**config.mk**
```make
export PLATFORM = ihp-sg13g2
export DESIGN_NAME = axi_inst_read_master
export DESIGN_NICKNAME = d
export VERILOG_FILES = /design/src/rtl/inst_axi_pkg.sv /design/src/rtl/axi_inst_read_master_chk.sv /design/src/rtl/axi_inst_read_master.sv
export SDC_FILE = /design/constraint.sdc
export NUM_CORES = 1
export LEC_CHECK = 0
export BUFFER_PORTS_ARGS = -buffer_cell sg13g2_buf_4
export CORE_MARGIN = 20
export CORE_UTILIZATION = 30
export DETAILED_ROUTE_END_ITERATION = 6
export GPL_ROUTABILITY_DRIVEN = 0
export PLACE_DENSITY = 0.64
export SYNTH_ARGS = -nofsm -noshare
export SYNTH_HDL_FRONTEND = slang
export SYNTH_SLANG_ARGS = --single-unit
```
**constraint.sdc**
```tcl
create_clock -name clk_i -period 0.93 [get_ports clk_i]
set_clock_uncertainty 0.15 [all_clocks]
set_input_delay 0.186 -clock clk_i [delete_from_list [all_inputs] [get_ports clk_i]]
set_output_delay 0.186 -clock clk_i [all_outputs]
set_load 0.01 [all_outputs]
```
**src/rtl/inst_axi_pkg.sv**
```systemverilog
// Shared types and AXI encodings for the instruction-side AXI read master.
package inst_axi_pkg;

  typedef enum logic [1:0] {
    IDLE = 2'd0,
    ADDR = 2'd1,
    DATA = 2'd2
  } AXI_RD_STATE_t;

  localparam logic [1:0]  AXI_BURST_INCR = 2'b01;
  localparam logic [2:0]  AXI_SIZE_WORD  = 3'b010;
  localparam logic [1:0]  AXI_RESP_OKAY  = 2'b00;
  localparam int unsigned BURST_LEN_DEF  = 32'd4;

  // Cache lines are 16-byte aligned; the low nibble of a fill address is dropped.
  function automatic logic [31:0] line_align(input logic [31:0] addr);
    return addr & 32'hFFFF_FFF0;
  endfunction

endpackage

```
**src/rtl/axi_inst_read_master_chk.sv**
```systemverilog
// Protocol checker for axi_inst_read_master: flags fill requests while busy and
// R beats carrying a foreign ID.
module axi_inst_read_master_chk #(
  parameter int ID_W   = 4,
  parameter int AXI_ID = 0
) (
  input logic            clk_i,
  input logic            rst_i,
  input logic            req_i,
  input logic            busy_i,
  input logic            rd_hs_i,
  input logic [ID_W-1:0] rid_i
);

  req_while_busy_a: assert property (@(posedge clk_i) disable iff (rst_i)
    !(req_i && busy_i));

  rid_match_a: assert property (@(posedge clk_i) disable iff (rst_i)
    rd_hs_i |-> (rid_i == ID_W'(AXI_ID)));

endmodule

```
**src/rtl/axi_inst_read_master.sv**
```systemverilog
// I$ line-fill to single AXI4 INCR read burst converter (read channels only).
// Optional INST_AXI_PERF_EN adds simulation fill/beat/latency counters.
module axi_inst_read_master
  import inst_axi_pkg::*;
#(
  parameter int BURST_LEN = BURST_LEN_DEF,
  parameter int ID_W      = 4,
  parameter int AXI_ID    = 0
) (
  input  logic            clk_i,
  input  logic            rst_i,
  input  logic            req_i,
  input  logic [31:0]     addr_i,
  output logic            wait_o,
  output logic            out_valid_o,
  output logic [31:0]     out_o,
  output logic [31:0]     araddr_o,
  output logic [ID_W-1:0] arid_o,
  output logic [3:0]      arlen_o,
  output logic [2:0]      arsize_o,
  output logic [1:0]      arburst_o,
  output logic            arvalid_o,
  input  logic            arready_i,
  input  logic [ID_W-1:0] rid_i,
  input  logic [31:0]     rdata_i,
  input  logic [1:0]      rresp_i,
  input  logic            rlast_i,
  input  logic            rvalid_i,
  output logic            rready_o,
  output logic            err_o
);

  localparam int CNT_W = (BURST_LEN > 1) ? $clog2(BURST_LEN) : 1;
  localparam logic [CNT_W-1:0] LAST_BEAT = CNT_W'(BURST_LEN - 1);

  AXI_RD_STATE_t    state_r;
  logic [31:0]      araddr_r;
  logic             arvalid_r;
  logic             rready_r;
  logic             out_valid_r;
  logic [31:0]      out_r;
  logic [CNT_W-1:0] beat_cnt_r;
  logic             err_r;
  logic             ar_hs_s;
  logic             rd_hs_s;

  assign ar_hs_s = arvalid_r & arready_i;
  assign rd_hs_s = rvalid_i & rready_r;

  assign arid_o      = ID_W'(AXI_ID);
  assign arlen_o     = 4'(BURST_LEN - 1);
  assign arsize_o    = AXI_SIZE_WORD;
  assign arburst_o   = AXI_BURST_INCR;
  assign araddr_o    = araddr_r;
  assign arvalid_o   = arvalid_r;
  assign rready_o    = rready_r;
  assign out_valid_o = out_valid_r;
  assign out_o       = out_r;
  assign err_o       = err_r;
  // Stays high through the cycle carrying the last word so the I$ never drops it.
  assign wait_o      = req_i | (state_r != IDLE) | out_valid_r;

  // Fill sequencer: AR issue, R beat capture, beat counting and sticky error.
  always_ff @(posedge clk_i) begin
    if (rst_i) begin
      state_r     <= IDLE;
      araddr_r    <= 32'h0000_0000;
      arvalid_r   <= 1'b0;
      rready_r    <= 1'b0;
      out_valid_r <= 1'b0;
      out_r       <= 32'h0000_0000;
      beat_cnt_r  <= '0;
      err_r       <= 1'b0;
    end else begin
      out_valid_r <= 1'b0;
      case (state_r)
        IDLE: begin
          if (req_i) begin
            araddr_r  <= line_align(addr_i);
            arvalid_r <= 1'b1;
            state_r   <= ADDR;
          end
        end
        ADDR: begin
          if (ar_hs_s) begin
            arvalid_r  <= 1'b0;
            rready_r   <= 1'b1;
            beat_cnt_r <= '0;
            state_r    <= DATA;
          end
        end
        DATA: begin
          if (rd_hs_s) begin
            out_r       <= rdata_i;
            out_valid_r <= 1'b1;
            beat_cnt_r  <= (beat_cnt_r == LAST_BEAT) ? '0 : beat_cnt_r + CNT_W'(1);
            if (rresp_i != AXI_RESP_OKAY) begin
              err_r <= 1'b1;
            end
            // Early RLAST ends the burst; a missing RLAST keeps the channel open.
            if (rlast_i) begin
              rready_r <= 1'b0;
              state_r  <= IDLE;
              if (beat_cnt_r != LAST_BEAT) begin
                err_r <= 1'b1;
              end
            end else if (beat_cnt_r == LAST_BEAT) begin
              err_r <= 1'b1;
            end
          end
        end
        default: begin
          arvalid_r <= 1'b0;
          rready_r  <= 1'b0;
          state_r   <= IDLE;
        end
      endcase
    end
  end

  axi_inst_read_master_chk #(
    .ID_W   (ID_W),
    .AXI_ID (AXI_ID)
  ) u_chk (
    .clk_i   (clk_i),
    .rst_i   (rst_i),
    .req_i   (req_i),
    .busy_i  (state_r != IDLE),
    .rd_hs_i (rd_hs_s),
    .rid_i   (rid_i)
  );

`ifdef INST_AXI_PERF_EN
  int unsigned perf_fills_r;
  int unsigned perf_beats_r;
  int unsigned perf_wait_cycles_r;

  // Fill, beat and busy-cycle counters for simulation reporting.
  always_ff @(posedge clk_i) begin
    if (rst_i) begin
      perf_fills_r       <= 32'd0;
      perf_beats_r       <= 32'd0;
      perf_wait_cycles_r <= 32'd0;
    end else begin
      if (ar_hs_s) begin
        perf_fills_r <= perf_fills_r + 32'd1;
      end
      if (rd_hs_s) begin
        perf_beats_r <= perf_beats_r + 32'd1;
      end
      if (wait_o) begin
        perf_wait_cycles_r <= perf_wait_cycles_r + 32'd1;
      end
    end
  end

  final begin
    $display("axi_inst_read_master perf: fills=%0d beats=%0d avg_fill_latency=%0d",
             perf_fills_r, perf_beats_r,
             (perf_fills_r == 32'd0) ? 32'd0 : perf_wait_cycles_r / perf_fills_r);
  end
`endif

endmodule

```
**ihp-sg13g2_excerpts/config.mk**
```make
# Some lines of ihp-sg13g2/config.mk
# The design's config.mk overrides what is set with ?=.
export DONT_USE_CELLS += \
sg13g2_lgcp_1 \
sg13g2_sighold \
sg13g2_slgcp_1 \
sg13g2_dfrbp_2
export IO_PLACER_V ?= Metal2
export IO_PLACER_H ?= Metal3
export MIN_ROUTING_LAYER    ?= Metal2
export MAX_ROUTING_LAYER    ?= Metal5
```
**ihp-sg13g2_excerpts/tech.lef**
```lef
# Some lines of ihp-sg13g2/lef/sg13g2_tech.lef
LAYER Metal2
  TYPE ROUTING ;
  DIRECTION VERTICAL ;
  PITCH 0.48 ;
  WIDTH 0.20 ;
END Metal2
LAYER Metal3
  TYPE ROUTING ;
  DIRECTION HORIZONTAL ;
  PITCH 0.42 ;
  WIDTH 0.20 ;
END Metal3
LAYER Metal4
  TYPE ROUTING ;
  DIRECTION VERTICAL ;
  PITCH 0.48 ;
  WIDTH 0.20 ;
END Metal4
LAYER Metal5
  TYPE ROUTING ;
  DIRECTION HORIZONTAL ;
  PITCH 0.42 ;
  WIDTH 0.20 ;
END Metal5
# Some lines of ihp-sg13g2/lef/sg13g2_stdcell.lef
SITE CoreSite
  CLASS CORE ;
  SIZE 0.48 BY 3.78 ;
END CoreSite
```
**ihp-sg13g2_excerpts/setRC.tcl**
```tcl
# Some lines of ihp-sg13g2/setRC.tcl
# kohm/um and pF/um, for estimates until the routed wires are extracted.
set_layer_rc -layer Metal2 -resistance 2.53519E-03 -capacitance 1.69121E-04
set_layer_rc -layer Metal3 -resistance 1.54329E-03 -capacitance 1.82832E-04
set_layer_rc -layer Metal4 -resistance 6.31424E-04 -capacitance 1.66454E-04
set_layer_rc -layer Metal5 -resistance 6.84051E-04 -capacitance 8.57431E-05
set_wire_rc -signal -resistance 2.07259E-03 -capacitance 1.73072E-04
set_wire_rc -clock -resistance 2.48603E-03 -capacitance 1.44812E-04
```
**ihp-sg13g2_excerpts/cells.lib**
```liberty
/* An excerpt, not the whole library; the values are those that the flow read. It holds, for a
   selection of cell families, the type with the most total area after synthesis of the first run.
   Some cells of the worst setup path after layout of the first run are included. Some of that
   path's arcs have their delay table, in full. Further tables are examples, with their first few
   index points only. Everything else is left out. */
/* ihp-sg13g2/lib/sg13g2_stdcell_typ_1p20V_25C.lib */
library (sg13g2_stdcell_typ_1p20V_25C) {
  delay_model : table_lookup;
  capacitive_load_unit (1,pf);
  leakage_power_unit : "1pW";
  time_unit : "1ns";
  voltage_unit : "1V";
  nom_temperature : 25;
  nom_voltage : 1.2;
  operating_conditions (sg13g2_stdcell_typ_1p20V_25C) {
    process : 1;
    temperature : 25;
    voltage : 1.2;
  }
  lu_table_template (TIMING_DELAY_7x7ds1) {
    variable_1 : input_net_transition;
    variable_2 : total_output_net_capacitance;
  }
  power_lut_template (passive_POWER_7x1ds1) {
    variable_1 : input_transition_time;
  }
  cell (sg13g2_a21oi_1) {
    area : 9.072;
    cell_leakage_power : 114.477;
    pin (Y) {
      direction : "output";
      function : "!((A1*A2)+B1)";
    }
    pin (A1) {
      direction : "input";
      capacitance : 0.00301392;
    }
    pin (A2) {
      direction : "input";
      capacitance : 0.00304949;
    }
    pin (B1) {
      direction : "input";
      capacitance : 0.00287829;
    }
  }
  cell (sg13g2_buf_4) {
    area : 14.5152;
    pin (X) {
      direction : "output";
      function : "A";
      timing () {
        related_pin : "A";
        timing_sense : positive_unate;
        timing_type : combinational;
        cell_fall (TIMING_DELAY_7x7ds1) {
          index_1 ("0.0186, 0.0966, 0.174, 0.3294, 0.6408, 1.263, 2.5074");
          index_2 ("0.001, 0.0936, 0.156, 0.2592, 0.432, 0.72, 1.2");
          values ( \
            "0.0624446, 0.126646, 0.162059, 0.219971, 0.3164, 0.47678, 0.744084", \
            "0.0998451, 0.165055, 0.200625, 0.258456, 0.354944, 0.515315, 0.782426", \
            "0.124525, 0.191821, 0.227359, 0.285247, 0.381483, 0.541902, 0.809068", \
            "0.159644, 0.231784, 0.267445, 0.325087, 0.421314, 0.581694, 0.848629", \
            "0.206049, 0.287523, 0.324136, 0.381138, 0.476863, 0.636349, 0.903047", \
            "0.260422, 0.356317, 0.393672, 0.451581, 0.546171, 0.704788, 0.970741", \
            "0.316414, 0.433542, 0.476436, 0.536923, 0.632485, 0.792146, 1.05667" \
          );
        }
      }
    }
    pin (A) {
      direction : "input";
      capacitance : 0.00370215;
    }
  }
  cell (sg13g2_dfrbpq_1) {
    area : 48.9888;
    cell_leakage_power : 510.516;
    pin (Q) {
      direction : "output";
      function : "IQ";
    }
    pin (CLK) {
      direction : "input";
      capacitance : 0.00276968;
      internal_power () {
        rise_power (passive_POWER_7x1ds1) {
          index_1 ("0.0186, 0.0966");
          values ( \
            "0.0110468, 0.0106605" \
          );
        }
      }
    }
    pin (D) {
      direction : "input";
      capacitance : 0.00141962;
    }
    pin (RESET_B) {
      direction : "input";
      capacitance : 0.00508666;
    }
    ff (IQ,IQN) {
      clear : "RESET_B'";
      clocked_on : "CLK";
      next_state : "D";
    }
  }
  cell (sg13g2_dfrbpq_2) {
    area : 50.8032;
    pin (Q) {
      direction : "output";
      function : "IQ";
      timing () {
        related_pin : "CLK";
        timing_sense : non_unate;
        timing_type : rising_edge;
        cell_fall (TIMING_DELAY_7x7ds1) {
          index_1 ("0.0186, 0.0966, 0.174, 0.3294, 0.6408, 1.263, 2.5074");
          index_2 ("0.001, 0.0468, 0.078, 0.1296, 0.216, 0.36, 0.6");
          values ( \
            "0.166796, 0.229169, 0.264228, 0.321604, 0.417295, 0.576601, 0.841756", \
            "0.204373, 0.266674, 0.301771, 0.359087, 0.454836, 0.614001, 0.879566", \
            "0.229688, 0.291984, 0.327085, 0.384473, 0.480137, 0.639458, 0.904642", \
            "0.266348, 0.328652, 0.363775, 0.42114, 0.516847, 0.676008, 0.941281", \
            "0.317347, 0.379652, 0.414753, 0.472102, 0.567793, 0.727, 0.992259", \
            "0.386113, 0.448498, 0.483598, 0.540978, 0.636648, 0.795895, 1.06114", \
            "0.47277, 0.535037, 0.570129, 0.627507, 0.723248, 0.882508, 1.14765" \
          );
        }
      }
    }
    pin (CLK) {
      direction : "input";
      capacitance : 0.00277906;
    }
    pin (D) {
      direction : "input";
      capacitance : 0.00142328;
    }
    pin (RESET_B) {
      direction : "input";
      capacitance : 0.00513072;
    }
    ff (IQ,IQN) {
      clear : "RESET_B'";
      clocked_on : "CLK";
      next_state : "D";
    }
  }
  cell (sg13g2_nand3_1) {
    area : 9.072;
    cell_leakage_power : 87.1848;
    pin (Y) {
      direction : "output";
      function : "!(A*B*C)";
    }
    pin (A) {
      direction : "input";
      capacitance : 0.00287977;
    }
    pin (B) {
      direction : "input";
      capacitance : 0.00300949;
    }
    pin (C) {
      direction : "input";
      capacitance : 0.00297917;
    }
  }
  cell (sg13g2_o21ai_1) {
    area : 9.072;
    cell_leakage_power : 126.64;
    pin (Y) {
      direction : "output";
      function : "!((A1+A2)*B1)";
    }
    pin (A1) {
      direction : "input";
      capacitance : 0.00337155;
    }
    pin (A2) {
      direction : "input";
      capacitance : 0.0033406;
    }
    pin (B1) {
      direction : "input";
      capacitance : 0.00320963;
    }
  }
  cell (sg13g2_or2_2) {
    area : 10.8864;
    pin (X) {
      direction : "output";
      function : "(A+B)";
      timing () {
        related_pin : "B";
        timing_sense : positive_unate;
        timing_type : combinational;
        cell_fall (TIMING_DELAY_7x7ds1) {
          index_1 ("0.0186, 0.0966, 0.174, 0.3294, 0.6408, 1.263, 2.5074");
          index_2 ("0.001, 0.0468, 0.078, 0.1296, 0.216, 0.36, 0.6");
          values ( \
            "0.114227, 0.192783, 0.230313, 0.28951, 0.386192, 0.54599, 0.811806", \
            "0.148559, 0.22736, 0.2652, 0.324328, 0.421035, 0.580968, 0.846809", \
            "0.176515, 0.256731, 0.294816, 0.354135, 0.450781, 0.610824, 0.877017", \
            "0.219867, 0.303475, 0.341551, 0.401037, 0.49833, 0.658425, 0.924494", \
            "0.281916, 0.373075, 0.412187, 0.471538, 0.568074, 0.727133, 0.992667", \
            "0.362226, 0.467193, 0.507956, 0.569765, 0.664745, 0.82299, 1.08894", \
            "0.469712, 0.595083, 0.641605, 0.70499, 0.803048, 0.961606, 1.22599" \
          );
        }
      }
    }
    pin (A) {
      direction : "input";
      capacitance : 0.00245609;
    }
    pin (B) {
      direction : "input";
      capacitance : 0.00228363;
    }
  }
}
```
Word-level counts from Yosys, hierarchy flattened
Cells that the tools add are included.
W data, S select, Z words.
- flip-flop bits (word level): 68
- bits of input ports: 76
- output and inout port bits: 82
- word-level logic and storage cells: 55
- add/subtract/negate cells: 1
- equality and inequality tests: 8
- muxes and demuxes: 21
- bitwise logic cells: 6
- reductions and logical operators: 11
- operators by type and width (kind ; count):
    $mux W2 ; 7
    $mux W1 ; 10
    $ne A2 B2 Y1 const B ; 5
    $reduce_and A4 Y1 ; 2
    $pmux W1 S3 ; 2
    $pmux W2 S3 ; 1
    $reduce_and A3 Y1 ; 2
    $reduce_bool A2 Y1 ; 3
    $eq A2 B2 Y1 const B ; 2
    $pmux W2 S2 ; 1
    $reduce_and A2 Y1 ; 2
    $add A2 B1 Y2 const B ; 1
    $and A1 B1 Y1 ; 2
    $eq A2 B1 Y1 const B ; 1
    $logic_not A2 Y1 ; 1
    $not A1 Y1 ; 2
    $or A1 B1 Y1 ; 2
    $reduce_or A2 Y1 ; 1

Longest topological paths before layout
Gate-level depths: netlist of the first run.
- depth in word-level cells: 4
- mapped depth: 5
- depth with buffers taken out: 3

Worst setup path after synthesis of the first run
Ideal clock, no wire load.
- kind: register to output
- start: reg state_r[0]
- end: out wait_o
- data arrival time: 0.670 ns
- data required time: 0.594 ns
- setup slack: -0.076 ns
- cell stages (with the launch flop): 5
- path buffers: 2
- cell sequence: dfrbpq_1 -> or2_1 -> buf_4 -> buf_8 -> or3_1
- longest elaborated chain between the ends: 3
- ends and longest elaborated chain (item ; line ; RTL):
    start, declared ; axi_inst_read_master.sv:36 ; AXI_RD_STATE_t state_r;
    start signal, assigned ; axi_inst_read_master.sv:66 ; state_r <= IDLE;
    start signal, assigned ; axi_inst_read_master.sv:81 ; state_r <= ADDR;
    start signal, assigned ; axi_inst_read_master.sv:89 ; state_r <= DATA;
    $reduce_bool A2 Y1 ; -- ;
    $or A1 B1 Y1 (2 in a row) ; axi_inst_read_master.sv:61 ; assign wait_o = req_i | (state_r != IDLE) | out_valid_r;
    end, declared ; axi_inst_read_master.sv:14 ; output logic wait_o,
Every way passes these cells.

Worst setup path after layout of the first run
- start: reg state_r[1]
- end: out wait_o
The elaborated chain is that of the path after synthesis.

Use of the excerpt's cells after synthesis of the first run
- cells by type (library cell ; count ; total area (um2)):
    dfrbpq_1 ; 68 ; 3331.2
    a21oi_1 ; 63 ; 571.5
    o21ai_1 ; 62 ; 562.5
    nand3_1 ; 61 ; 553.4
    buf_4 ; 8 ; 116.1
    other types (22) ; 81 ; 876.3
    total ; 343 ; 6011.0

Slew, load and delay along the final worst setup path of the first run
With extracted wires. A load is pins plus wire; the timer also models wire resistance, so a delay can differ from the table's value at that load.
- kind: register to output
- launch clock arrival: 0.2873 ns
- arcs (library cell ; timing arc ; edge in and out ; wire delay to the input (ns) ; input slew (ns) ; fanout ; output load (pF) ; arc delay (ns)):
    dfrbpq_2 ; CLK -> Q ; rise -> fall ; 0.0000 ; 0.0264 ; 5 ; 0.0161 ; 0.1910
    or2_2 ; B -> X ; fall -> fall ; 0.0001 ; 0.0376 ; 2 ; 0.0089 ; 0.1362
    or3_1 ; C -> X ; fall -> fall ; 0.0001 ; 0.0411 ; 1 ; 0.0088 ; 0.1470
    buf_4 ; A -> X ; fall -> fall ; 0.0001 ; 0.0502 ; 1 ; 0.0133 ; 0.0861
- data arrival time: 0.8481 ns
- data required time: 0.5940 ns
- setup slack: -0.2541 ns

==> metrics.md, run 1 <==
| Metric | Value |
|---|---|
| Outcome | `finished, violations left` |
| Failing checks | `max-fanout violations, negative setup slack` |
| Max Cap Viol | `0` |
| Clock root buffer | `buf_8` |
| Routed len/inst | `24.1 um` |
| Setup TNS | `-7650 ps` |
| Cell variety after synth | `27` |
| Synthesized flop and latch total | `68` |
| 1st-iter DRT viols | `189` |
| Power density over cell area | `745 mW/mm^2` |
| Reg2Reg Setup Slack | `-160 ps` |
| Post-Syn Area | `0.00601 mm^2` |
| Most frequent cell after synthesis | `dfrbpq_1` |
| CP required | `590 ps` |
| Finished Layout Cells | `721` |
| FP Rows | `36` |
| CP Launch Type | `flip-flop` |
| CTS tree | `done` |
| Fraction of layout cells with a size suffix above 1 | `37.4%` |
| PnR worst setup slack | `-254 ps` |
| Synth Flop Type | `dfrbpq_1` |
| P&R area growth vs syn | `96.2%` |
| Die Height | `182 um` |
| Routed Wire Length | `17400 um` |
| Routed vias/inst | `4.95` |
| Clock edge transition at the registers on the reported setup and hold paths | `30 ps` |
| Leading area contributor after synthesis | `dfrbpq_1` |
| Slew at the pin closest to its max-slew limit | `168 ps` |
| Worst VDD drop | `0.0123 V` |
| Metal3 usage | `10.9%` |
| Overall Global Routing Usage | `7.03%` |
| Tapcells | `0` |
| CP startpoint | `state_r[1]$_SDFFE_PP0P_` |
| Finished Cell Area | `0.0118 mm^2` |
| Via Count | `3566` |
| Initial Util | `31.3%` |
| Die Area | `0.0330 mm^2` |
| Core ar. | `0.0192 mm^2` |
| Antenna violations before repair | `0` |
| Die W | `182 um` |
| Port bufs | `132` |
| Period Utilization, post-route | `127%` |
| Number of global-route vias before repair | `3783` |
| H-Tree Depth | `4` |
| Slew HR | `93.3%` |
| Top cells by count, synth | `dfrbpq_1, a21oi_1, o21ai_1, nand3_1, buf_1` |
| Drt drc | `0` |
| Switching Share | `16.7%` |
| Fin nets | `784` |
| Net switching power | `0.00147 W` |
| FF-to-FF Start | `state_r[1]$_SDFFE_PP0P_` |
| Max Fclk | `845 MHz` |
| Worst setup path category | `reg -> out` |
| CTS sink count | `68` |
| Cell count after placement | `574` |
| DR pass1 iterations | `4` |
| Worst hold path type | `in -> reg` |
| Syn Area/Cell | `17.5 um^2` |
| Crit path to | `wait_o` |
| Final ANT Viol Nets | `0` |
| Latest clock arrival within the worst-skew pair | `290 ps` |
| Cells on worst reg2reg path | `5` |
| Comb pwr share | `10.7%` |
| Share of the synthesized area in the top cell type | `55.4%` |
| Top-Level Pins | `158` |
| First-pass GRT wire length | `26300 um` |
| Worst Hold Depth | `3` |
| Final Hold Viols | `0` |
| Reg power frac | `47.0%` |
| Post-Syn Instances | `343` |
| Final Max Tran Viols | `0` |
| Layer with the highest usage | `Metal2` |
| Antenna diode instance count | `0` |
| Hpwl dp | `12300 um` |
| Setup-failing EPs final | `68` |
| Total CTS buffers | `17` |
| Post-synthesis sequential area ratio | `55.4%` |
| Unrepaired setup endpoints after global routing | `true` |
| Dpl cell area | `0.00879 mm^2` |
| Synth area leaders | `dfrbpq_1, a21oi_1, o21ai_1` |
| Crit path DAT | `850 ps` |
| GR Layer Usage Metal4 | `0%` |
| Worst Setup End Kind | `output port` |
| Total Power | `0.00879 W` |
| Grt Metal2 use | `18.1%` |
| CP max FO | `5` |
| Yosys warnings | `1` |
| Reg2reg end | `araddr_o[26]$_SDFFE_PP0P_` |
| Clk pwr share | `42.3%` |
| Pins over their fanout limit | `1` |
| Clock Tree Buf Depth | `2` |
| Gr ovfl total | `0` |
| Pin count of the biggest net entering global routing | `17` |
| Tmin final | `1180 ps` |
| Static Leak | `608 nW` |
| Internal power | `0.00732 W` |
worst max-delay path, stage by stage (launching register included):
cell	delay, ps
dfrbpq_2	190
or2_2	140
or3_1	150
buf_4	90
logic make-up after synthesis:
kind of cell	after synthesis	synth area share, %
AND/OR/NAND/NOR	85	12.9
multiplexers	1	0.302
AO/OA/AOI/OAI	130	19.9
XOR/XNOR	1	0.241
flip-flops	68	55.4
buffers and inverters	56	11.0
other	2	0.241
power groups by stage:
stage	logic, W	clock network (W)	registers, W
floorplan	0.000262	0	0.00414
global placement	0.000635	0	0.00413
detailed placement	0.000641	0	0.00413
CTS	0.000842	0.00380	0.00410
global route	0.00101	0.00394	0.00414
finish	0.000939	0.00372	0.00413
cells in the final DEF (no fill, tap or decap), drive strengths merged, types with 5 or more instances in the layout:
| cell type | count |
|---|---|
| a21oi | 63 |
| buf | 273 |
| dfrbpq | 68 |
| dlygate4sd3 | 62 |
| inv | 16 |
| nand2 | 5 |
| nand3 | 61 |
| o21ai | 62 |
| tiehi | 72 |
| tielo | 13 |
worst min-delay path by stage:
| stage | from | endpoint | slack (ps) |
|---|---|---|---|
| 5_1_grt | rresp_i[1] | err_o$_SDFFE_PP0P_ | 20 |
| 3_5_place_dp | araddr_o[5]$_SDFFE_PP0P_ | araddr_o[5]$_SDFFE_PP0P_ | 150 |
| 2_1_floorplan | state_r[1]$_SDFFE_PP0P_ | state_r[0]$_SDFFE_PP0P_ | 130 |
| 4_1_cts | arready_i | arvalid_o$_SDFFE_PP0P_ | 0.9 |
| 6_report | rresp_i[1] | err_o$_SDFFE_PP0P_ | 10 |
| 3_3_place_gp | araddr_o[5]$_SDFFE_PP0P_ | araddr_o[5]$_SDFFE_PP0P_ | 140 |
stage by stage:
step / hold slack [ps] / setup WS (ps) / util, %
2_1_floorplan: 134 / -44.3 / -
3_3_place_gp: 143 / -84.5 / 45.8
3_5_place_dp: 147 / -121 / 45.8
4_1_cts: 0.910 / -280 / 57.6
5_1_grt: 17.3 / -299 / 61.4
6_report: 12.3 / -254 / 61.4
routing by layer:
metal	wire length (um)	part of all wire, %	up-vias
Metal4	277	1.6	0
Metal5	0	0	-
Metal3	7340	42	58
Metal1	-	-	1919
Metal2	9750	56	1589
area by class of cell:
cell class | count | area, um^2
Sequential cell | 68 | 3450
Multi-Input combinational cell | 217 | 2050
Timing Repair Buffer | 315 | 4820
Inverter | 4 | 21.8
Clock inverter | 12 | 65.3
Tie cell | 85 | 617
Clock buffer | 20 | 771
Fill cell | 932 | 7410
sequential cells by signal (all words and copies together) (netlist names):
register / cells
out_o: 32
arvalid_o: 1
rready_o: 1
araddr_o: 28
err_o: 1
state_r: 2
out_valid_o: 1
beat_cnt_r: 2
what timing repair did:
| action | CTS | global route |
|---|---|---|
| gates resized for setup | 47 | 96 |
| hold endpoints to repair | 62 | 0 |
| hold buffers | 62 | 0 |
| endpoints found under the setup margin | 112 | 131 |
| setup buffers | 32 | 21 |
| pin swaps | 22 | 9 |
Power figures use the tool's default switching activity.
==> inputs of run 2 (changes only) <==
CELL_PAD_IN_SITES_DETAIL_PLACEMENT = 1   (was default)
CELL_PAD_IN_SITES_GLOBAL_PLACEMENT = 1   (was default)
PLACE_DENSITY = 0.78   (was 0.64)
==> metrics.md, run 2 (synthesized netlist as in run 1, its figures left out) <==
| Metric | Value |
|---|---|
| Internal power | `0.00740 W (was 0.00732 W)` |
| 1st-iter DRT viols | `204 (was 189)` |
| Die Height | `182 um (unchanged)` |
| Comb pwr share | `11.9% (was 10.7%)` |
| Final Hold Viols | `1 (was 0)` |
| First-pass GRT wire length | `31300 um (was 26300 um)` |
| Worst Hold Depth | `3 (unchanged)` |
| Static Leak | `525 nW (was 608 nW)` |
| Crit-path max cell delay | `180 ps (was 190 ps)` |
| Worst VDD drop | `0.0158 V (was 0.0123 V)` |
| Top-Level Pins | `158 (unchanged)` |
| Clock edge transition at the registers on the reported setup and hold paths | `30 ps (about the same)` |
| Failing checks | `negative hold slack, max-fanout violations, negative setup slack (was max-fanout violations, negative setup slack)` |
| CP Launch Type | `flip-flop (unchanged)` |
| Crit path max-delay family | `buffers and inverters (was simple AND/OR/NAND/NOR gates)` |
| FP Rows | `36 (unchanged)` |
| Cells on worst reg2reg path | `7 (was 5)` |
| Clk pwr share | `42.1% (was 42.3%)` |
| Total CTS buffers | `17 (unchanged)` |
| Worst Setup End Kind | `flip-flop (was output port)` |
| Most frequent CP cell | `buf_8` |
| Switching Share | `17.8% (was 16.7%)` |
| CP required | `950 ps (was 590 ps)` |
| DR pass1 iterations | `4 (unchanged)` |
| Buffers and inverters on the worst path | `4 (was 1)` |
| Overall Global Routing Usage | `8.56% (was 7.03%)` |
| Antenna violations before repair | `0 (unchanged)` |
| Latest clock arrival within the worst-skew pair | `290 ps (about the same)` |
| Number of global-route vias before repair | `3958 (was 3783)` |
| Tapcells | `0 (unchanged)` |
| Wl on Metal2 | `13600 um (was 9750 um)` |
| H-Tree Depth | `4 (unchanged)` |
| Setup-failing EPs final | `71 (was 68)` |
| Net switching power | `0.00160 W (was 0.00147 W)` |
| Max reg flops | `32 (unchanged)` |
| Outcome | `finished, violations left (unchanged)` |
| Hold path startpoint | `rst_i (was rresp_i[1])` |
| CTS tree | `done (unchanged)` |
| Setup TNS | `-11530 ps (was -7650 ps)` |
| FF-to-FF Start | `state_r[0]$_SDFFE_PP0P_ (was state_r[1]$_SDFFE_PP0P_)` |
| Hold_ws | `-0.465 ps (was 12.3 ps)` |
| Critical path cell sequence | `buf_1 -> buf_8 -> nand2b_2 -> buf_8 -> buf_8 -> o21ai_1 -> a21oi_2 (was or2_2 -> or3_1 -> buf_4)` |
| Die W | `182 um (unchanged)` |
| Total Power | `0.00900 W (was 0.00879 W)` |
| Max Fclk | `831 MHz (was 845 MHz)` |
| CP max FO | `8 (was 5)` |
| Dpl ws | `-120 ps (was -121 ps)` |
| Routed len/inst | `30.6 um (was 24.1 um)` |
| Die Area | `0.0330 mm^2 (unchanged)` |
| Dpl cell area | `0.00880 mm^2 (was 0.00879 mm^2)` |
| Slew at the pin closest to its max-slew limit | `171 ps (was 168 ps)` |
| Worst path slowest cell | `dfrbpq_2 (unchanged)` |
| Reg2reg end | `out_o[31]$_SDFFE_PP0P_ (was araddr_o[26]$_SDFFE_PP0P_)` |
| Worst hold path type | `in -> reg (unchanged)` |
| Finished Cell Area | `0.0120 mm^2 (was 0.0118 mm^2)` |
| Crit path DAT | `1220 ps (was 850 ps)` |
| Critical path depth | `7 (was 3)` |
| Routed Wire Length | `22200 um (was 17400 um)` |
| Slew HR | `93.2% (was 93.3%)` |
| CTS sink count | `68 (unchanged)` |
| Final Max Tran Viols | `0 (unchanged)` |
| Drt drc | `0 (unchanged)` |
| Period Utilization, post-route | `129% (was 127%)` |
| Most frequent cells in the layout | `buf_4, buf_8, buf_1, tiehi, dfrbpq_2 (was buf_8, buf_4, buf_1, tiehi, dfrbpq_2)` |
| Fillers | `1156 (was 932)` |
| Hpwl dp | `13700 um (was 12300 um)` |
| Initial Util | `31.3% (unchanged)` |
| Core ar. | `0.0192 mm^2 (unchanged)` |
| Hold worst-path end | `beat_cnt_r[0]$_SDFFE_PP0P_ (was err_o$_SDFFE_PP0P_)` |
| Pins over their fanout limit | `1 (unchanged)` |
| Final ANT Viol Nets | `0 (unchanged)` |
| Reg2Reg Setup Slack | `-270 ps (was -160 ps)` |
| Routed vias/inst | `5.14 (was 4.95)` |
| Metal4 WL | `356 um (was 277 um)` |
| Clock root buffer | `buf_8 (unchanged)` |
| Fin nets | `789 (was 784)` |
| Pin count of the biggest net entering global routing | `17 (unchanged)` |
| Antenna diode instance count | `0 (unchanged)` |
| Clock Tree Buf Depth | `2 (unchanged)` |
| Port bufs | `132 (unchanged)` |
| Metal3 WL | `8260 um (was 7340 um)` |
| PnR worst setup slack | `-273 ps (was -254 ps)` |
| Unrepaired setup endpoints after global routing | `true (unchanged)` |
| P&R area growth vs syn | `99.5% (was 96.2%)` |
| Via Count | `3734 (was 3566)` |
| Max Cap Viol | `0 (unchanged)` |
| Worst setup path category | `reg -> reg (was reg -> out)` |
| Reg power frac | `46.0% (was 47.0%)` |
| Most common cell after layout, fill and taps aside | `buf_4 (was buf_8)` |
| Power density over cell area | `750 mW/mm^2 (was 745 mW/mm^2)` |
| Fraction of layout cells with a size suffix above 1 | `39.5% (was 37.4%)` |
| Gr ovfl total | `0 (unchanged)` |
| Tmin final | `1200 ps (was 1180 ps)` |
==> run 2: cell count changes in the layout (fill, tap and decap cells not counted), moves of 2 or more <==
cell / before / now
buf_8: 83 / 76
buf_4: 78 / 89
a21oi_1: 62 / 57
a21oi_2: 1 / 6
buf_16: 17 / 21
buf_1: 77 / 75
==> run 2: cell type report <==
class	instances	area, um^2	share of cell area (%)
Inverter	4	21.8	0.182
Clock inverter	12	65.3	0.545
Sequential cell	68	3450	28.8
Multi-Input combinational cell	217	2100	17.5
Tie cell	85	617	5.14
Timing Repair Buffer	320	4970	41.4
Clock buffer	20	771	6.43
==> run 2: how the worst max path moves through the flow <==
stage,from,endpoint,slack [ps]
finish,state_r[0]$_SDFFE_PP0P_,out_o[31]$_SDFFE_PP0P_,-270
global route,state_r[0]$_SDFFE_PP0P_,out_o[31]$_SDFFE_PP0P_,-310
CTS,state_r[0]$_SDFFE_PP0P_,wait_o,-280
detailed placement,rvalid_i,out_o[12]$_SDFFE_PP0P_,-120
global placement,rvalid_i,out_o[12]$_SDFFE_PP0P_,-90
floorplan,state_r[1]$_SDFFE_PP0P_,wait_o,-40
==> run 2: metal layers <==
metal,up-vias,track usage (%),share of wire (%)
Metal3,55,11.6,37
Metal4,2,0.405,1.6
Metal1,1932,-,-
Metal5,-,0,0.036
Metal2,1745,23.7,61
==> run 2: timing repair <==
action | 4_1_cts | 5_1_grt
endpoints found under the setup margin | 116 | 124
gates resized for setup | 71 | 89
setup buffers | 32 | 29
hold endpoints to repair | 63 | 0
hold buffers | 61 | 0
pin swaps | 32 | 97
==> run 2: power groups by stage <==
stage                     combinational, W  clock (W)  sequential, W
final                              0.00107    0.00379        0.00414
after global routing               0.00114    0.00399        0.00414
after CTS                         0.000937    0.00382        0.00411
after detailed placement          0.000659          0        0.00413
after global placement            0.000641          0        0.00413
after floorplan                   0.000262          0        0.00414
==> run 2: worst reg2reg max path, stage by stage (launching register included) <==
cell and delay (ps):
dfrbpq_2 180, buf_1 80, buf_8 80, nand2b_2 140, buf_8 110, buf_8 80
o21ai_1 140, a21oi_2 110
==> run 2: through the flow <==
step,util (%),std cells
floorplan,-,426
global placement,45.8,574
detailed placement,45.8,574
CTS,58.4,698
global route,62.4,726
finish,62.4,726
==> inputs of run 3 (changes only) <==
SYNTH_HIERARCHICAL = 1   (was default)
TNS_END_PERCENT = 30   (was default)
==> metrics.md, run 3 <==
| Metric | Value |
|---|---|
| Xor-xnor portion of the synthesized cell area | `0.241% (unchanged)` |
| Die Area | `0.0330 mm^2 (unchanged)` |
| Unrepaired setup endpoints after global routing | `true (unchanged)` |
| Most frequent cells in the layout | `buf_4, buf_8, tiehi, dfrbpq_2 (was buf_4, buf_8, buf_1, tiehi, dfrbpq_2)` |
| Drt drc | `0 (unchanged)` |
| Hold path startpoint | `rresp_i[1] (was rst_i)` |
| Hold worst-path end | `err_o$_SDFFE_PP0P_ (was beat_cnt_r[0]$_SDFFE_PP0P_)` |
| Reg2Reg Setup Slack | `-230 ps (was -270 ps)` |
| Total CTS buffers | `17 (unchanged)` |
| CP startpoint | `state_r[0]$_SDFFE_PP0P_ (unchanged)` |
| Die Height | `182 um (unchanged)` |
| Slew HR | `92.8% (was 93.2%)` |
| Simple-gate share of the synthesized area | `12.9% (unchanged)` |
| Max Fclk | `855 MHz (was 831 MHz)` |
| Post-synthesis mux area share | `0.302% (unchanged)` |
| Top cells by count, synth | `dfrbpq_1, a21oi_1, o21ai_1, nand3_1, buf_1 (unchanged)` |
| Routed vias/inst | `5.28 (was 5.14)` |
| Most common cell after layout, fill and taps aside | `buf_4 (unchanged)` |
| Routed len/inst | `31.2 um (was 30.6 um)` |
| Compound-Gate Fraction of Synth Area | `19.9% (unchanged)` |
| Antenna diode instance count | `0 (unchanged)` |
| Comb pwr share | `11.3% (was 11.9%)` |
| Slew at the pin closest to its max-slew limit | `180 ps (was 171 ps)` |
| Switching Share | `17.6% (was 17.8%)` |
| Top-Level Pins | `158 (unchanged)` |
| Clock edge transition at the registers on the reported setup and hold paths | `30 ps (about the same)` |
| P&R area growth vs syn | `91.2% (was 99.5%)` |
| Cell variety after synth | `27 (unchanged)` |
| Reg2reg end | `araddr_o[9]$_SDFFE_PP0P_ (was out_o[31]$_SDFFE_PP0P_)` |
| Number of global-route vias before repair | `3862 (was 3958)` |
| CTS tree | `done (unchanged)` |
| Worst Setup End Kind | `output port (was flip-flop)` |
| Latest clock arrival within the worst-skew pair | `290 ps (about the same)` |
| PnR worst setup slack | `-240 ps (was -273 ps)` |
| Leading area contributor after synthesis | `dfrbpq_1 (unchanged)` |
| Antenna violations before repair | `0 (unchanged)` |
| CTS sink count | `68 (unchanged)` |
| Worst Hold Depth | `3 (unchanged)` |
| Power density over cell area | `777 mW/mm^2 (was 750 mW/mm^2)` |
| Pins over their fanout limit | `1 (unchanged)` |
| Setup-failing EPs final | `69 (was 71)` |
| Clock root buffer | `buf_8 (unchanged)` |
| Worst setup path category | `reg -> out (was reg -> reg)` |
| Fin util | `59.8% (was 62.4%)` |
| Core ar. | `0.0192 mm^2 (unchanged)` |
| H-Tree Depth | `4 (unchanged)` |
| Combinational family with the most area after synthesis | `compound AO/OA/AOI/OAI gates (unchanged)` |
| Cells on worst reg2reg path | `7 (unchanged)` |
| FP Rows | `36 (unchanged)` |
| Post-synthesis sequential area ratio | `55.4% (unchanged)` |
| Net switching power | `0.00157 W (was 0.00160 W)` |
| FF-to-FF Start | `state_r[0]$_SDFFE_PP0P_ (unchanged)` |
| Synth area leaders | `dfrbpq_1, a21oi_1, o21ai_1 (unchanged)` |
| Multi-input logic area | `0.00205 mm^2 (was 0.00210 mm^2)` |
| Gr ovfl total | `0 (unchanged)` |
| Dpl ws | `-120 ps (unchanged)` |
| Routed Wire Length | `21200 um (was 22200 um)` |
| Fillers | `1170 (was 1156)` |
| Post-Syn Instances | `343 (unchanged)` |
| Reg power frac | `46.3% (was 46.0%)` |
| Die W | `182 um (unchanged)` |
| Fraction of layout cells with a size suffix above 1 | `40.7% (was 39.5%)` |
| Worst VDD drop | `0.0278 V (was 0.0158 V)` |
| Synthesized flop and latch total | `68 (unchanged)` |
| Failing checks | `max-fanout violations, negative setup slack (was negative hold slack, max-fanout violations, negative setup slack)` |
| Worst hold path type | `in -> reg (unchanged)` |
| CP max FO | `2 (was 8)` |
| Final Hold Viols | `0 (was 1)` |
| Tmin final | `1170 ps (was 1200 ps)` |
| CP required | `590 ps (was 950 ps)` |
| Clk pwr share | `42.4% (was 42.1%)` |
| Max Cap Viol | `0 (unchanged)` |
| Final Max Tran Viols | `0 (unchanged)` |
| Fin nets | `741 (was 789)` |
| Post-Syn Area | `0.00601 mm^2 (unchanged)` |
| 1st-iter DRT viols | `188 (was 204)` |
| CP Launch Type | `flip-flop (unchanged)` |
| Final ANT Viol Nets | `0 (unchanged)` |
| First-pass GRT wire length | `30300 um (was 31300 um)` |
| Pin count of the biggest net entering global routing | `17 (unchanged)` |
| Hpwl dp | `13700 um (unchanged)` |
| Static Leak | `557 nW (was 525 nW)` |
| DR pass1 iterations | `4 (unchanged)` |
| Synth Flop Type | `dfrbpq_1 (unchanged)` |
| Max reg flops | `32 (unchanged)` |
| Port bufs | `132 (unchanged)` |
| Outcome | `finished, violations left (unchanged)` |
| Most frequent cell after synthesis | `dfrbpq_1 (unchanged)` |
| FF/Latch Area | `0.00345 mm^2 (about the same)` |
| Syn Area/Cell | `17.5 um^2 (unchanged)` |
| Via Count | `3583 (was 3734)` |
| Initial Util | `31.3% (unchanged)` |
| Tapcells | `0 (unchanged)` |
| Internal power | `0.00735 W (was 0.00740 W)` |
| Clock Tree Buf Depth | `2 (unchanged)` |
| Share of the synthesized area in the top cell type | `55.4% (unchanged)` |
| Period Utilization, post-route | `126% (was 129%)` |
| Yosys warnings | `3 (was 1)` |
| Crit path DAT | `830 ps (was 1220 ps)` |
| Overall Global Routing Usage | `8.30% (was 8.56%)` |
==> run 3: cell counts after synthesis <==
Identical to the previous run, type by type.
==> run 3: cell families (layout without fill, tap and decap cells) <==
kind of cell	count (synthesis)	after routing
DFF	68	68
and+or+nand+nor	85	85
other	2	85
muxes	1	1
xor gates and xnor gates	1	1
buffers and inverters	56	308
AOI/OAI and AO/OA	130	130
==> run 3: timing repair <==
item | 4_1_cts | 5_1_grt
gates resized for setup | 51 | 90
hold endpoints to repair | 63 | 1
setup buffers | 9 | 3
pin swaps | 30 | 63
hold buffers | 61 | 1
endpoints found under the setup margin | 116 | 132
==> run 3: final cells by class <==
class	instances	share of cell area, %
clock buffer	20	6.71
clock inverter	12	0.568
inverter	4	0.189
multi-input combinational	217	17.8
sequential	68	30.0
tie	85	5.37
timing repair buffer	272	39.3
==> run 3: stage by stage <==
step / hold WS [ps] / TNS [ps] / power, W / instance area, um^2 / cells
after floorplan: 134 / -44.3 / 0.00440 / 6620 / 426
after global placement: 144 / -4220 / 0.00477 / 8800 / 574
after detailed placement: 150 / -5230 / 0.00479 / 8800 / 574
after CTS: 1.39 / -11740 / 0.00885 / 11000 / 675
after global routing: 6.06 / -14370 / 0.00922 / 11500 / 678
final: 10.5 / -9820 / 0.00893 / 11500 / 678
==> run 3: power groups by stage <==
stage / registers (W) / clock network [W] / logic, W
after floorplan: 0.00414 / 0 / 0.000262
after global placement: 0.00413 / 0 / 0.000641
after detailed placement: 0.00413 / 0 / 0.000659
after CTS: 0.00411 / 0.00382 / 0.000919
after global routing: 0.00414 / 0.00400 / 0.00107
final: 0.00414 / 0.00378 / 0.00101
==> run 3: worst max-delay path by stage <==
| stage | to | slack, ps | cells past startpoint |
|---|---|---|---|
| after floorplan | wait_o | -40 | 4 |
| after CTS | wait_o | -280 | 3 |
| after detailed placement | out_o[12]$_SDFFE_PP0P_ | -120 | 5 |
| after global routing | araddr_o[9]$_SDFFE_PP0P_ | -290 | 7 |
| after global placement | out_o[12]$_SDFFE_PP0P_ | -90 | 5 |
| final | wait_o | -240 | 3 |
==> run 3: worst max-delay path: stages, from the launching register on <==
cell,delay (ps)
dfrbpq_2,180
or2_2,140
or3_1,140
buf_4,80
==> run 3: metal layers <==
layer	routed length [um]	share of wire, %	global-route usage (%)	vias up
Metal5	3	0.014	0	-
Metal1	-	-	-	1834
Metal2	12700	60	22.9	1659
Metal4	588	2.8	0.311	2
Metal3	7920	37	11.4	88
